File: config.mk
export PLATFORM = ihp-sg13g2
export DESIGN_NAME = sync_fifo_flags
export DESIGN_NICKNAME = d
export VERILOG_FILES = /design/src/rtl/sync_fifo_flags.sv
export SDC_FILE = /design/constraint.sdc
export NUM_CORES = 1
export LEC_CHECK = 0
export BUFFER_PORTS_ARGS = -buffer_cell sg13g2_buf_2
export CORE_MARGIN = 20
export CORE_UTILIZATION = 41
export DETAILED_ROUTE_END_ITERATION = 10
export GPL_TIMING_DRIVEN = 0
export PLACE_DENSITY = 0.7
export SLEW_MARGIN = 15
export SYNTH_ARGS = -nofsm -noshare
export SYNTH_HDL_FRONTEND = slang
export SYNTH_SLANG_ARGS = --single-unit
File: constraint.sdc
create_clock -name clk -period 1.44 [get_ports clk]
set_input_delay 0.288 -clock clk [delete_from_list [all_inputs] [get_ports clk]]
set_output_delay 0.288 -clock clk [all_outputs]
set_load 0.03 [all_outputs]
File: src/rtl/sync_fifo_flags.sv
// Single-clock FIFO with occupancy count, almost-full/empty thresholds and sticky error flags.
// Define SYNC_FIFO_FWFT_EN to get first-word-fall-through reads; the default is a registered 1-cycle read.
module sync_fifo_flags #(
  parameter int WIDTH    = 8,
  parameter int DEPTH    = 16,
  parameter int AF_LEVEL = 12,
  parameter int AE_LEVEL = 4
) (
  input  logic                   clk,
  input  logic                   rst,
  input  logic                   wen,
  input  logic [WIDTH-1:0]       wdata,
  input  logic                   ren,
  input  logic                   clr_err,
  output logic [WIDTH-1:0]       rdata,
  output logic                   rvalid,
  output logic                   full,
  output logic                   empty,
  output logic                   almost_full,
  output logic                   almost_empty,
  output logic [$clog2(DEPTH):0] count,
  output logic                   overflow,
  output logic                   underflow
);

  localparam int AW = $clog2(DEPTH);
  localparam int CW = AW + 1;
  localparam logic [CW-1:0] PTR_ONE = CW'(1);
  localparam logic [CW-1:0] DEPTH_C = CW'(DEPTH);
  localparam logic [CW-1:0] AF_C    = CW'(AF_LEVEL);
  localparam logic [CW-1:0] AE_C    = CW'(AE_LEVEL);

  logic [WIDTH-1:0] mem_q [DEPTH];

  logic [CW-1:0] wr_ptr_q, wr_ptr_d;
  logic [CW-1:0] rd_ptr_q, rd_ptr_d;
  logic [CW-1:0] count_q, count_d;
  logic          full_q, full_d;
  logic          empty_q, empty_d;
  logic          afull_q, afull_d;
  logic          aempty_q, aempty_d;
  logic          ovf_q, ovf_d;
  logic          udf_q, udf_d;
  logic          wr_acc, rd_acc;
  logic [AW-1:0] rd_addr;

  // Acceptance is judged on pre-edge flags, so a same-cycle pop never makes room for a push.
  assign wr_acc  = wen && !full_q;
  assign rd_acc  = ren && !empty_q;
  assign rd_addr = rd_ptr_q[AW-1:0];

  always_comb begin
    wr_ptr_d = wr_ptr_q;
    rd_ptr_d = rd_ptr_q;
    if (wr_acc) wr_ptr_d = wr_ptr_q + PTR_ONE;
    if (rd_acc) rd_ptr_d = rd_ptr_q + PTR_ONE;
    // Wrap bits make the modular difference span 0..DEPTH exactly.
    count_d  = wr_ptr_d - rd_ptr_d;
    full_d   = (count_d == DEPTH_C);
    empty_d  = (count_d == '0);
    afull_d  = (count_d >= AF_C);
    aempty_d = (count_d <= AE_C);

    ovf_d = ovf_q;
    udf_d = udf_q;
    if (clr_err) begin
      ovf_d = 1'b0;
      udf_d = 1'b0;
    end
    if (wen && full_q)  ovf_d = 1'b1;
    if (ren && empty_q) udf_d = 1'b1;
  end

  always_ff @(posedge clk or posedge rst) begin
    if (rst) begin
      wr_ptr_q <= '0;
      rd_ptr_q <= '0;
      count_q  <= '0;
      full_q   <= 1'b0;
      empty_q  <= 1'b1;
      afull_q  <= 1'b0;
      aempty_q <= 1'b1;
      ovf_q    <= 1'b0;
      udf_q    <= 1'b0;
    end else begin
      wr_ptr_q <= wr_ptr_d;
      rd_ptr_q <= rd_ptr_d;
      count_q  <= count_d;
      full_q   <= full_d;
      empty_q  <= empty_d;
      afull_q  <= afull_d;
      aempty_q <= aempty_d;
      ovf_q    <= ovf_d;
      udf_q    <= udf_d;
    end
  end

  // Storage is deliberately left out of reset so it maps onto block RAM.
  always_ff @(posedge clk) begin
    if (wr_acc) mem_q[wr_ptr_q[AW-1:0]] <= wdata;
  end

`ifdef SYNC_FIFO_FWFT_EN
  assign rdata  = mem_q[rd_addr];
  assign rvalid = !empty_q;
`else
  logic [WIDTH-1:0] rdata_q;
  logic             rvalid_q;

  always_ff @(posedge clk or posedge rst) begin
    if (rst) begin
      rdata_q  <= '0;
      rvalid_q <= 1'b0;
    end else begin
      rvalid_q <= rd_acc;
      if (rd_acc) rdata_q <= mem_q[rd_addr];
    end
  end

  assign rdata  = rdata_q;
  assign rvalid = rvalid_q;
`endif

  assign count        = count_q;
  assign full         = full_q;
  assign empty        = empty_q;
  assign almost_full  = afull_q;
  assign almost_empty = aempty_q;
  assign overflow     = ovf_q;
  assign underflow    = udf_q;

endmodule

Word level (Yosys, flattened, before mapping) --
Memory sizes are Yosys's and may differ from the RTL's. A register that Yosys moved wholly into a read port is not among the register bits. Cells that the tools add are included. Widths: inputs -> output; s select.
Word-level totals: bits in latches 0, input bits 13, RAM bits 128, flip-flop bits (word level) 22, word-level logic and storage cells 33, output and inout bits 20, memories kept 1, ROM bits 0
Memory list:
- mem_q | words 16, width 8, rd ports 1, clocked after memory_dff 1, wr ports 1, line 33 | logic [WIDTH-1:0] mem_q [DEPTH];
Operators by class: bitwise gates (word level) 0, divide/modulo/power cells 0, multipliers 0, magnitude comparators 2, muxes and demuxes 7, shifts and indexed selects 0, equality and inequality tests 1, add/sub/neg operators 3, reductions and logical operators 9
Operators by type and width (count):
- $add 5x1->5 const B | 2
- $mux 5 | 2
- $eq 5x5->1 const B | 1
- $ge 5x4->1 const B | 1
- $le 5x3->1 const B | 1
- $logic_not 5->1 | 1
- $mux 1 | 5
- $sub 5x5->5 | 1
- $logic_and 1x1->1 | 4
- $reduce_bool 2->1 | 2
- $logic_not 1->1 | 2

Logic depth before layout (Yosys ltp) --
Gate-level depths: netlist of the first run.
word-level depth 5, depth in mapped cells 11, mapped depth without buffers 8

Worst setup path after synthesis of the first run --
Ideal clock, no wire load.
path type flip-flop to flip-flop, from register rd_ptr_q[0], to register aempty_q (netlist: almost_empty), required time 1.317 ns, data arrival time 1.416 ns, cell stages (with the launch flop) 12, period minus slack after synthesis 1.539 ns, setup time 0.123 ns, buffers on the path 4, path slack -0.099 ns, path through dfrbpq_1 -> buf_16 -> and4_1 -> buf_8 -> xor2_1 -> and2_1 -> a221oi_1 -> buf_4 -> o21ai_1 -> buf_2 -> and4_1 -> o21ai_1
On the way: word-level cells in the longest chain between the ends 4
Ends and longest elaborated chain:
- from (decl) | line 36 | logic [CW-1:0] rd_ptr_q, rd_ptr_d;
- from (signal assigned) | line 87 | rd_ptr_q <= rd_ptr_d;
- $add 5x1->5 | line 56 | if (rd_acc) rd_ptr_d = rd_ptr_q + PTR_ONE;
- $mux 5 | line 56
- via rd_ptr_d[2] | line 36
- $sub 5x5->5 | line 58 | count_d = wr_ptr_d - rd_ptr_d;
- $le 5x3->1 | line 62 | aempty_d = (count_d <= AE_C);
- to (signal assigned) | line 92 | aempty_q <= aempty_d;
- to (decl) | line 41 | logic aempty_q, aempty_d;
The timed path passes the listed nets, and every way through them passes these cells. A chain may end at the register's enable or synchronous reset.

Worst setup path in the final report of the first run --
from register full_q (netlist: full), to register count_q[3] (netlist: count[3])
On the way: word-level cells in the longest chain between the ends 4
Ends and longest elaborated chain:
- from (decl) | line 38 | logic full_q, full_d;
- from (signal assigned) | line 89 | full_q <= full_d;
- $logic_not 1->1 | line 48 | assign wr_acc = wen && !full_q;
- $logic_and 1x1->1 | line 48
- $mux 5 | line 55 | if (wr_acc) wr_ptr_d = wr_ptr_q + PTR_ONE;
- $sub 5x5->5 | line 58
- via count_d[3] | line 37 | logic [CW-1:0] count_q, count_d;
- to (signal assigned) | line 88 | count_q <= count_d;
- to (decl) | line 37
The timed path passes the listed nets, and every way through them passes these cells.

==> qor.yml, run 1 <==
placement:
  dp_slack_ns: -0.5349
  placed_cells: 681
  port_buffers: 24
  dp_hpwl_mm: 17.32
  place_congestion: 0.4659
sta:
  min_period_ns: 1.598
  worst_pin_slew_ns: 0.4003
  skew_ns: 0.006462
  setup_viol: 6
  tns_ns: -0.7758
  drv_fanout: 1
  fmax_mhz: 625.9
  slew_viol_final: 0
  slew_headroom_pct: 84.04
  setup_ws_ns: -0.1576
  fin_crit_sh_pct: 110.9
  hold_viol: 0
  rsz0062_at_grt: "true"
floorplan:
  io_pins: 33
  fp-row-count: 47
  die_area_um2: 48600
  die-height_um: 220.5
  dieWidth_um: 220.5
  start_util_pct: 41.75
  core_area_um2: 31980
  nWellTaps: 0
setup_path:
  crit_type: "reg2reg"
  required_ns: 1.69
  r2r_cells: 12
  critPathArrivalTime_ns: 1.85
  cp-start-kind: "flip-flop"
  endpoint_kind: "flip-flop"
  r2r-end: "count[3]$_DFF_PP0_"
  slowest_stage: "dfrbpq_2"
  crit_path_frequent_cell: "buf_2"
  path_cells: "nand2b_2 > xnor2_1 > buf_8 > o21ai_1 > a221oi_1 > buf_2 > o21ai_1 > buf_2 > buf_2 > buf_8 > a21o_1 > nand2_1"
  r2r_start: "full$_DFF_PP0_"
  slowest_delay_ns: 0.19
  crit_fanout: 6
  r2r_slack_ns: -0.16
final_layout:
  num_antenna_cells: 0
  drive_above_1_share_pct: 14.32
  nets: 800
  areaGrowthSynthToFinish_pct: 25.29
  layout.cells.non_filler: 789
cts:
  clock_sinks: 158
  clockBufferDepth: 3
  hold_buffers: 0
  htree_levels: 5
  cts.clk_slew.worst_paths_ns: 0.02
  clkLatencyLatePin_ns: 0.37
  cts_tree: "done"
  numCtsBuffers: 49
  cts-root-buf: "buf_8"
global_routing:
  overflow: 0
  grtUsageTotal_pct: 7.003
  grt_start_max_net_pins: 17
  antenna_found_initial: 0
  grt_pass1_wl_mm: 38.06
  grt_pass1_vias: 5207
power:
  p_comb_share_pct: 31.9
  pwr-share-clk_pct: 22.6
  p_leak_nw: 1079
  p_switching_mw: 5.114
  p_total_mw: 21.18
  switching_share_pct: 24.15
  ir_drop_uv: 14710
  power_frac_seq_pct: 45.5
  power_density_nw_per_um2: 1266
  internal_power_mw: 16.06
synthesis:
  yosysWarnings: 1
  synth-seq-area-share_pct: 57.97
  synth_compound_area_share_pct: 1.889
  syn_area_um2: 13350
  syn_inst: 504
  synth-xor-area-share_pct: 1.848
  synth-simple-area-share_pct: 3.954
  synth_comb_area_leader: "multiplexers"
  ys_ff_latch: 158
  synth.area.mux_share_pct: 30.30
  ys_types: 30
  post_synth.cell_area_avg_um2: 26.49
job:
  cap_violations: 0
route:
  drt_iter0_markers: 177
  routedWlPerCell_um: 31.38
  vias: 4775
  finalWirelength_mm: 24.76
  drtAntennaViolNets: 0
  first_pass_iters: 4
  via_per_inst: 6.052
  drc_errors: 0
min_path:
  hold_start: "clr_err"
  worstHoldPathCells: 3
  whs_endpoint: "underflow$_DFFE_PP0P_"
  worstHoldPathType: "in2reg"
run_status:
  violations: "max-fanout violations, negative setup slack"
  status: "finished, violations left"
## layout make-up
cell class | count | area [um^2]
Fill cell | 1664 | 15250
Sequential cell | 158 | 7749
Multi-Input combinational cell | 279 | 5120
Clock buffer | 51 | 1519
Timing Repair Buffer | 111 | 963.4
Tie cell | 128 | 929.0
Buffer | 44 | 350.2
Inverter | 16 | 87.09
Clock inverter | 2 | 10.89
## worst max-delay path, delay by kind of cell (launching register included)
family / cells / cell delay, ns
flip-flops: 1 / 0.19
buffers and inverters: 5 / 0.51
XOR/XNOR: 1 / 0.13
AND/OR/NAND/NOR: 2 / 0.16
AO/OA/AOI/OAI: 4 / 0.47
## metrics by stage
stage	hold WS [ns]	utilization, %	area (um^2)
finish	0.1184	52.31	16730
global route	0.09588	52.31	16730
CTS	0.1027	51.83	16570
detailed placement	0.3092	45.92	14690
global placement	0.2953	45.33	14500
floorplan	0.2986	-	14280
## Yosys cell counts, drive strengths merged
| cell type | number | area (um^2) |
|---|---|---|
| dfrbpq | 158 | 7740 |
| mux2 | 139 | 2522 |
| buf | 50 | 444.5 |
| mux4 | 40 | 1524 |
| inv | 16 | 87.09 |
| nor2 | 14 | 101.6 |
| o21ai | 10 | 90.72 |
| xnor2 | 9 | 130.6 |
| nor2b | 8 | 72.58 |
| xor2 | 8 | 116.1 |
| nor3 | 7 | 63.50 |
| a21oi | 6 | 54.43 |
| nand2 | 6 | 47.17 |
| nand3 | 6 | 54.43 |
| and2 | 5 | 45.36 |
| nand2b | 5 | 45.36 |
| a221oi | 4 | 58.06 |
| a21o | 3 | 38.10 |
| and4 | 2 | 29.03 |
| nand3b | 2 | 25.40 |
| nand4 | 2 | 21.77 |
| a22oi | 1 | 10.85 |
| or2 | 1 | 9.072 |
| or3 | 1 | 12.70 |
| tiehi | 1 | 7.258 |
## power groups by stage
stage / Combinational [mW] / Clock (mW) / Sequential, mW
after floorplan: 4.51 / 0 / 9.57
after global placement: 5.76 / 0 / 9.52
after detailed placement: 5.95 / 0 / 9.64
after CTS: 6.43 / 4.82 / 9.64
after global routing: 7.26 / 5.03 / 9.78
final: 6.75 / 4.79 / 9.63
## layout by cell type (no fill, tap or decap)
cell,netlist,layout
a21o_1,3,3
a21oi_1,6,2
a21oi_2,0,4
a221oi_1,4,4
a22oi_1,1,1
and2_1,5,5
and4_1,2,1
and4_2,0,1
buf_1,42,108
buf_16,1,16
buf_2,3,39
buf_4,3,5
buf_8,1,38
dfrbpq_1,158,153
dfrbpq_2,0,5
inv_1,16,18
mux2_1,139,139
mux4_1,40,40
nand2_1,5,4
nand2_2,1,2
nand2b_1,5,4
nand2b_2,0,1
nand3_1,6,6
nand3b_1,2,2
nand4_1,2,2
nor2_1,14,14
nor2b_1,8,8
nor3_1,7,5
nor3_2,0,2
o21ai_1,10,10
or2_1,1,1
or3_1,1,1
tiehi,1,128
xnor2_1,9,9
xor2_1,8,8
## logic make-up after synthesis
kind of cell | after synthesis
AO/OA/AOI/OAI | 24
buffers and inverters | 66
flip-flops | 158
other | 1
AND/OR/NAND/NOR | 59
XOR/XNOR | 17
multiplexers | 179
## registers in the layout (all words and copies together) (netlist names)
name and cells:
mem_q 128, rdata 8, count 5, rd_ptr_q 5, wr_ptr_q 5, almost_empty 1
almost_full 1, empty 1, full 1, overflow 1, rvalid 1, underflow 1
## worst max-delay path by stage
stage | from | end | slack (ns) | cells past startpoint
2_1_floorplan | ren | almost_empty$_DFF_PP1_ | -0.07 | 10
3_3_place_gp | wen | full$_DFF_PP0_ | -0.44 | 9
3_5_place_dp | rd_ptr_q[0]$_DFF_PP0_ | rdata[4]$_DFFE_PP0P_ | -0.53 | 7
4_1_cts | full$_DFF_PP0_ | full$_DFF_PP0_ | -0.07 | 10
5_1_grt | full$_DFF_PP0_ | almost_full$_DFF_PP0_ | -0.25 | 10
6_report | full$_DFF_PP0_ | count[3]$_DFF_PP0_ | -0.16 | 12
## what timing repair did
item / 4_1_cts / 5_1_grt
setup endpoints to repair: 15 / 34
pin swaps: 22 / 16
setup buffers: 48 / 13
gates resized for setup: 27 / 14
## layer usage
metal / wire length (um) / GRT usage [%] / up-vias / share of wire [%]
Metal3: 10730 / 10.91 / 114 / 43
Metal4: 763 / 0.1644 / 0 / 3.1
Metal5: 0 / 0 / - / 0
Metal1: - / - / 2436 / -
Metal2: 13270 / 17.70 / 2225 / 54
Note: power is estimated with default switching activity, not from simulation.
==> run 2: changes to the inputs <==
- SKIP_LAST_GASP: unset -> 1
==> qor.yml, run 2 (synthesis gave the netlist of run 1 again) <==
final_layout:
  fillers: 1666  # +0.12%
  final_common_cell: "dfrbpq_1"
  layout.cells.non_filler: 789  # unchanged
  post-route-util_pct: 52.30  # about the same
  drive_above_1_share_pct: 14.07  # -0.25 points
  nets: 800  # unchanged
  num_antenna_cells: 0  # unchanged
  largest_reg_flops: 128  # unchanged
  areaGrowthSynthToFinish_pct: 25.26  # about the same
  finalInstanceArea_um2: 16730  # about the same
  final_cell_mix: "dfrbpq_1, mux2_1, tiehi"
setup_path:
  crit_type: "reg2reg"
  crit_fanout: 6  # unchanged
  r2r_slack_ns: -0.16  # about the same
  crit_start: "full$_DFF_PP0_"
  endpoint_kind: "flip-flop"
  critPathArrivalTime_ns: 1.83  # -0.02 ns
  r2r_start: "full$_DFF_PP0_"
  r2r-end: "almost_full$_DFF_PP0_"
  r2r_cells: 10  # -2
  required_ns: 1.67  # -0.02 ns
  cp-start-kind: "flip-flop"
job:
  cap_violations: 0  # unchanged
sta:
  worst_pin_slew_ns: 0.4038  # +0.003519 ns
  setup_ws_ns: -0.1603  # -0.002692 ns
  skew_ns: 0.007053  # +0.0005911 ns
  tns_ns: -0.8057  # -0.02990 ns
  hold_viol: 0  # unchanged
  min_period_ns: 1.600  # +0.002692 ns
  slew_viol_final: 0  # unchanged
  fin_crit_sh_pct: 111.1  # +0.19 points
  fmax_mhz: 624.9  # -0.17%
  slew_headroom_pct: 83.89  # -0.14 points
  rsz0062_at_grt: "true"
  setup_viol: 6  # unchanged
  drv_fanout: 1  # unchanged
cts:
  cts_tree: "done"
  cts.clk_slew.worst_paths_ns: 0.02  # about the same
  htree_levels: 5  # unchanged
  clkLatencyLatePin_ns: 0.37  # about the same
  clock_sinks: 158  # unchanged
  numCtsBuffers: 49  # unchanged
  clockBufferDepth: 3  # unchanged
  cts-root-buf: "buf_8"
power:
  ir_drop_uv: 14540  # -1.2%
  power_density_nw_per_um2: 1266  # about the same
  p_total_mw: 21.17  # about the same
  p_leak_nw: 1079  # about the same
route:
  route.metal3.wl_mm: 10.73  # about the same
  vias: 4770  # -0.10%
  routedWlPerCell_um: 31.38  # about the same
  drc_errors: 0  # unchanged
  wl_metal2_mm: 13.10  # -1.3%
  finalWirelength_mm: 24.76  # about the same
  route.metal4.wl_um: 930  # +22%
  via_per_inst: 6.046  # -0.10%
  drtAntennaViolNets: 0  # unchanged
  drt_iter0_markers: 157  # -11%
  first_pass_iters: 4  # unchanged
global_routing:
  grtUsageTotal_pct: 7.003  # unchanged
  grt_pass1_wl_mm: 38.06  # unchanged
  antenna_found_initial: 0  # unchanged
  grt_start_max_net_pins: 17  # unchanged
  grt_pass1_vias: 5207  # unchanged
  overflow: 0  # unchanged
placement:
  dpl_cell_area_um2: 14690  # unchanged
  place_congestion: 0.4659  # unchanged
  placed_cells: 681  # unchanged
  dp_hpwl_mm: 17.32  # unchanged
  port_buffers: 24  # unchanged
min_path:
  worstHoldPathType: "in2reg"
  hold_start: "clr_err"
  worstHoldPathCells: 3  # unchanged
  whs_endpoint: "underflow$_DFFE_PP0P_"
run_status:
  violations: "max-fanout violations, negative setup slack"
  status: "finished, violations left"
floorplan:
  die-height_um: 220.5  # unchanged
  io_pins: 33  # unchanged
  core_area_um2: 31980  # unchanged
  start_util_pct: 41.75  # unchanged
  dieWidth_um: 220.5  # unchanged
  die_area_um2: 48600  # unchanged
  fp-row-count: 47  # unchanged
  nWellTaps: 0  # unchanged
## run 2: layer usage
metal | vias up | global-route usage [%] | part of all wire, %
Metal5 | - | 0 | 0
Metal4 | 0 | 0.1644 | 3.8
Metal3 | 111 | 10.91 | 43
Metal2 | 2223 | 17.70 | 53
Metal1 | 2436 | - | -
## run 2: worst max path at each step
stage,end
2_1_floorplan,almost_empty$_DFF_PP1_
3_3_place_gp,full$_DFF_PP0_
3_5_place_dp,rdata[4]$_DFFE_PP0P_
4_1_cts,full$_DFF_PP0_
5_1_grt,almost_full$_DFF_PP0_
6_report,almost_full$_DFF_PP0_
## run 2: area by class of cell
class	count	area, um^2	area share (%)
flip-flops and latches	158	7749	46.33
multi-input cells	279	5120	30.61
clock buffers	51	1519	9.080
repair buffers	111	961.6	5.750
tie cells	128	929.0	5.554
plain buffers	44	348.4	2.083
inverters	16	87.09	0.5207
clock inverters	2	10.89	0.06509
## run 2: power breakdown
| group | switching (mW) | internal [mW] | total, mW |
|---|---|---|---|
| registers | 0.739 | 8.89 | 9.63 |
| clock network | 1.48 | 3.31 | 4.79 |
| logic | 2.89 | 3.85 | 6.75 |
## run 2: what timing repair did
item                       CTS  global route
pin swaps                   22            16
hold buffers                 0             0
hold endpoints to repair     0             0
setup endpoints to repair   15            34
setup buffers               48            13
resized for setup           27            12
## run 2: critical path, stage by stage (launching register included)
cell,delay (ns)
dfrbpq_2,0.19
nand2b_2,0.11
xnor2_1,0.13
buf_8,0.12
o21ai_1,0.11
a221oi_1,0.19
buf_2,0.15
o21ai_1,0.07
buf_2,0.10
a221oi_1,0.20
a221oi_1,0.09
## run 2: metrics by stage
| stage | hold WS (ns) | setup WS (ns) |
|---|---|---|
| after detailed placement | 0.3092 | -0.5349 |
| after global routing | 0.09588 | -0.2547 |
| after floorplan | 0.2986 | -0.06677 |
| after CTS | 0.1027 | -0.06763 |
| after global placement | 0.2953 | -0.4408 |
| final | 0.1211 | -0.1603 |
==> run 3: changes to the inputs <==
--- a/config.mk
+++ b/config.mk
@@ -8,2 +8,3 @@
 export BUFFER_PORTS_ARGS = -buffer_cell sg13g2_buf_2
+export CAP_MARGIN = 20
 export CORE_MARGIN = 20
==> constraint.sdc (replaced) <==
create_clock -name clk -period 1.44 [get_ports clk]
set_input_delay 0.072 -clock clk [delete_from_list [all_inputs] [get_ports clk]]
set_output_delay 0.072 -clock clk [all_outputs]
set_load 0.03 [all_outputs]
==> qor.yml, run 3 (synthesis gave the netlist of run 1 again) <==
cts:
  clockBufferDepth: 3  # unchanged
  cts.clk_slew.worst_paths_ns: 0.03  # about the same
  htree_levels: 5  # unchanged
  numCtsBuffers: 49  # unchanged
  cts-root-buf: "buf_8"
  clkLatencyLatePin_ns: 0.37  # about the same
  clock_sinks: 158  # unchanged
  cts_tree: "done"
setup_path:
  slowest_stage: "dfrbpq_2"
  required_ns: 1.67  # about the same
  r2r_cells: 10  # unchanged
  cp.depth: 10  # unchanged
  crit_fanout: 8  # +2
  worstPathBufferInverterCount: 3  # unchanged
  path_cells: "buf_8 > nand3_1 > xnor2_1 > o21ai_1 > a221oi_1 > buf_2 > o21ai_1 > buf_2 > a221oi_1 > a221oi_1"
  cpLargestDelayFamily: "compound AO/OA/AOI/OAI gates"
  crit_type: "reg2reg"
  critPathArrivalTime_ns: 1.83  # about the same
  cp-start-kind: "flip-flop"
  r2r_slack_ns: -0.16  # about the same
  endpoint_kind: "flip-flop"
  slowest_delay_ns: 0.20  # about the same
  crit_path_frequent_cell: "a221oi_1"
route:
  first_pass_iters: 4  # unchanged
  route.metal3.wl_mm: 10.70  # -0.30%
  vias: 4780  # +0.21%
  top_layer: "Metal4"
  wl_metal2_mm: 13.56  # +3.5%
  drtAntennaViolNets: 0  # unchanged
  finalWirelength_mm: 24.82  # +0.25%
  via_per_inst: 5.997  # -0.80%
  routedWlPerCell_um: 31.15  # -0.76%
  drt_iter0_markers: 189  # +20%
  route.metal4.wl_um: 561  # -40%
  drc_errors: 0  # unchanged
final_layout:
  post-route-util_pct: 52.73  # +0.43 points
  nets: 808  # +1.0%
  final_cell_mix: "dfrbpq_1, mux2_1, tiehi"
  areaGrowthSynthToFinish_pct: 26.28
  final_common_cell: "dfrbpq_1"
  num_antenna_cells: 0  # unchanged
  drive_above_1_share_pct: 13.68  # -0.39 points
  fillers: 1646  # -1.2%
  largest_reg_flops: 128  # unchanged
min_path:
  worstHoldPathType: "in2reg"
  worstHoldPathCells: 2  # -1
job:
  cap_violations: 0  # unchanged
sta:
  min_period_ns: 1.601  # +0.0009820 ns
  hold_viol: 0  # unchanged
  fin_crit_sh_pct: 111.2  # about the same
  worst_pin_slew_ns: 0.4069  # +0.003112 ns
  skew_ns: 0.007020  # -0.00003303 ns
  slew_viol_final: 0  # unchanged
  slew_headroom_pct: 83.77  # -0.12 points
  setup_ws_ns: -0.1613  # -0.0009820 ns
  fmax_mhz: 624.5  # about the same
  drv_fanout: 1  # unchanged
  setup_viol: 6  # unchanged
  rsz0062_at_grt: "true"
  whs_ns: 0.01039  # -0.1107 ns
floorplan:
  dieWidth_um: 220.5  # unchanged
  die_area_um2: 48600  # unchanged
  core_area_um2: 31980  # unchanged
  io_pins: 33  # unchanged
  fp-row-count: 47  # unchanged
  start_util_pct: 41.75  # unchanged
  die-height_um: 220.5  # unchanged
  nWellTaps: 0  # unchanged
power:
  ir_drop_uv: 12550  # -14%
  power_density_nw_per_um2: 1256  # -0.76%
  p_leak_nw: 1076  # -0.28%
run_status:
  violations: "max-fanout violations, negative setup slack"
  status: "finished, violations left"
placement:
  place_congestion: 0.4659  # unchanged
  port_buffers: 24  # unchanged
  dp_hpwl_mm: 17.32  # unchanged
global_routing:
  grt_pass1_wl_mm: 38.15  # +0.24%
  grt_pass1_vias: 5219  # +0.23%
  antenna_found_initial: 0  # unchanged
  overflow: 0  # unchanged
  grt_start_max_net_pins: 17  # unchanged
  grtUsageTotal_pct: 7.009  # about the same
## run 3: cell count changes in the layout (fill, tap and decap cells not counted), sizes merged
cell / change
dlygate4sd3: +10
buf: -2
## run 3: worst reg2reg max path, delay by kind of cell, from the launching register on
family,cells,stage delay (ns)
AOI/OAI and AO/OA,5,0.66
buffers and inverters,3,0.35
DFF,1,0.20
xor gates and xnor gates,1,0.14
and+or+nand+nor,1,0.10
## run 3: per-layer routing
metal   global-route usage (%)  up-vias
Metal1                       -     2448
Metal5                       0        -
Metal4                 0.01827        0
Metal2                   17.86     2239
Metal3                   10.93       93
## run 3: report_power, final
part	switching, mW	internal, mW	total (mW)
registers	0.738	8.89	9.63
logic	2.90	3.85	6.76
clock network	1.48	3.31	4.79
total	5.12	16.1	21.2
## run 3: layout make-up
type / count / area (um^2) / share of cell area (%)
Sequential cell: 158 / 7749 / 45.96
Multi-Input combinational cell: 279 / 5120 / 30.37
Clock buffer: 51 / 1519 / 9.007
Timing Repair Buffer: 119 / 1100 / 6.521
Tie cell: 128 / 929.0 / 5.510
Buffer: 44 / 346.6 / 2.055
Inverter: 16 / 87.09 / 0.5165
Clock inverter: 2 / 10.89 / 0.06456
## run 3: per-stage QoR
step	power (mW)	cell area, um^2	setup WS, ns	TNS (ns)	instances
after CTS	20.90	16740	-0.06750	-0.2378	786
after detailed placement	15.59	14690	-0.5349	-5.768	681
after global placement	15.29	14500	-0.3363	-3.515	655
after floorplan	14.08	14280	-0.04240	-0.09990	631
after global routing	22.07	16860	-0.2581	-1.490	797
final	21.18	16860	-0.1613	-0.7954	797
## run 3: worst paths after layout
path,startpoint,end
min in group asynchronous,rst,rdata[5]$_DFFE_PP0P_
worst min-delay path,wdata[4],mem_q[8][4]$_DFFE_PP_
worst max-delay path,rd_ptr_q[0]$_DFF_PP0_,almost_full$_DFF_PP0_
worst min register to register,mem_q[11][7]$_DFFE_PP_,mem_q[11][7]$_DFFE_PP_
worst max register to register,rd_ptr_q[0]$_DFF_PP0_,almost_full$_DFF_PP0_
max in group asynchronous,rst,count[4]$_DFF_PP0_
## run 3: timing repair
item | 4_1_cts | 5_1_grt
pin swaps | 22 | 14
hold endpoints to repair | 30 | 0
setup buffers | 48 | 11
hold buffers | 10 | 0
gates resized for setup | 27 | 10
setup endpoints to repair | 15 | 20
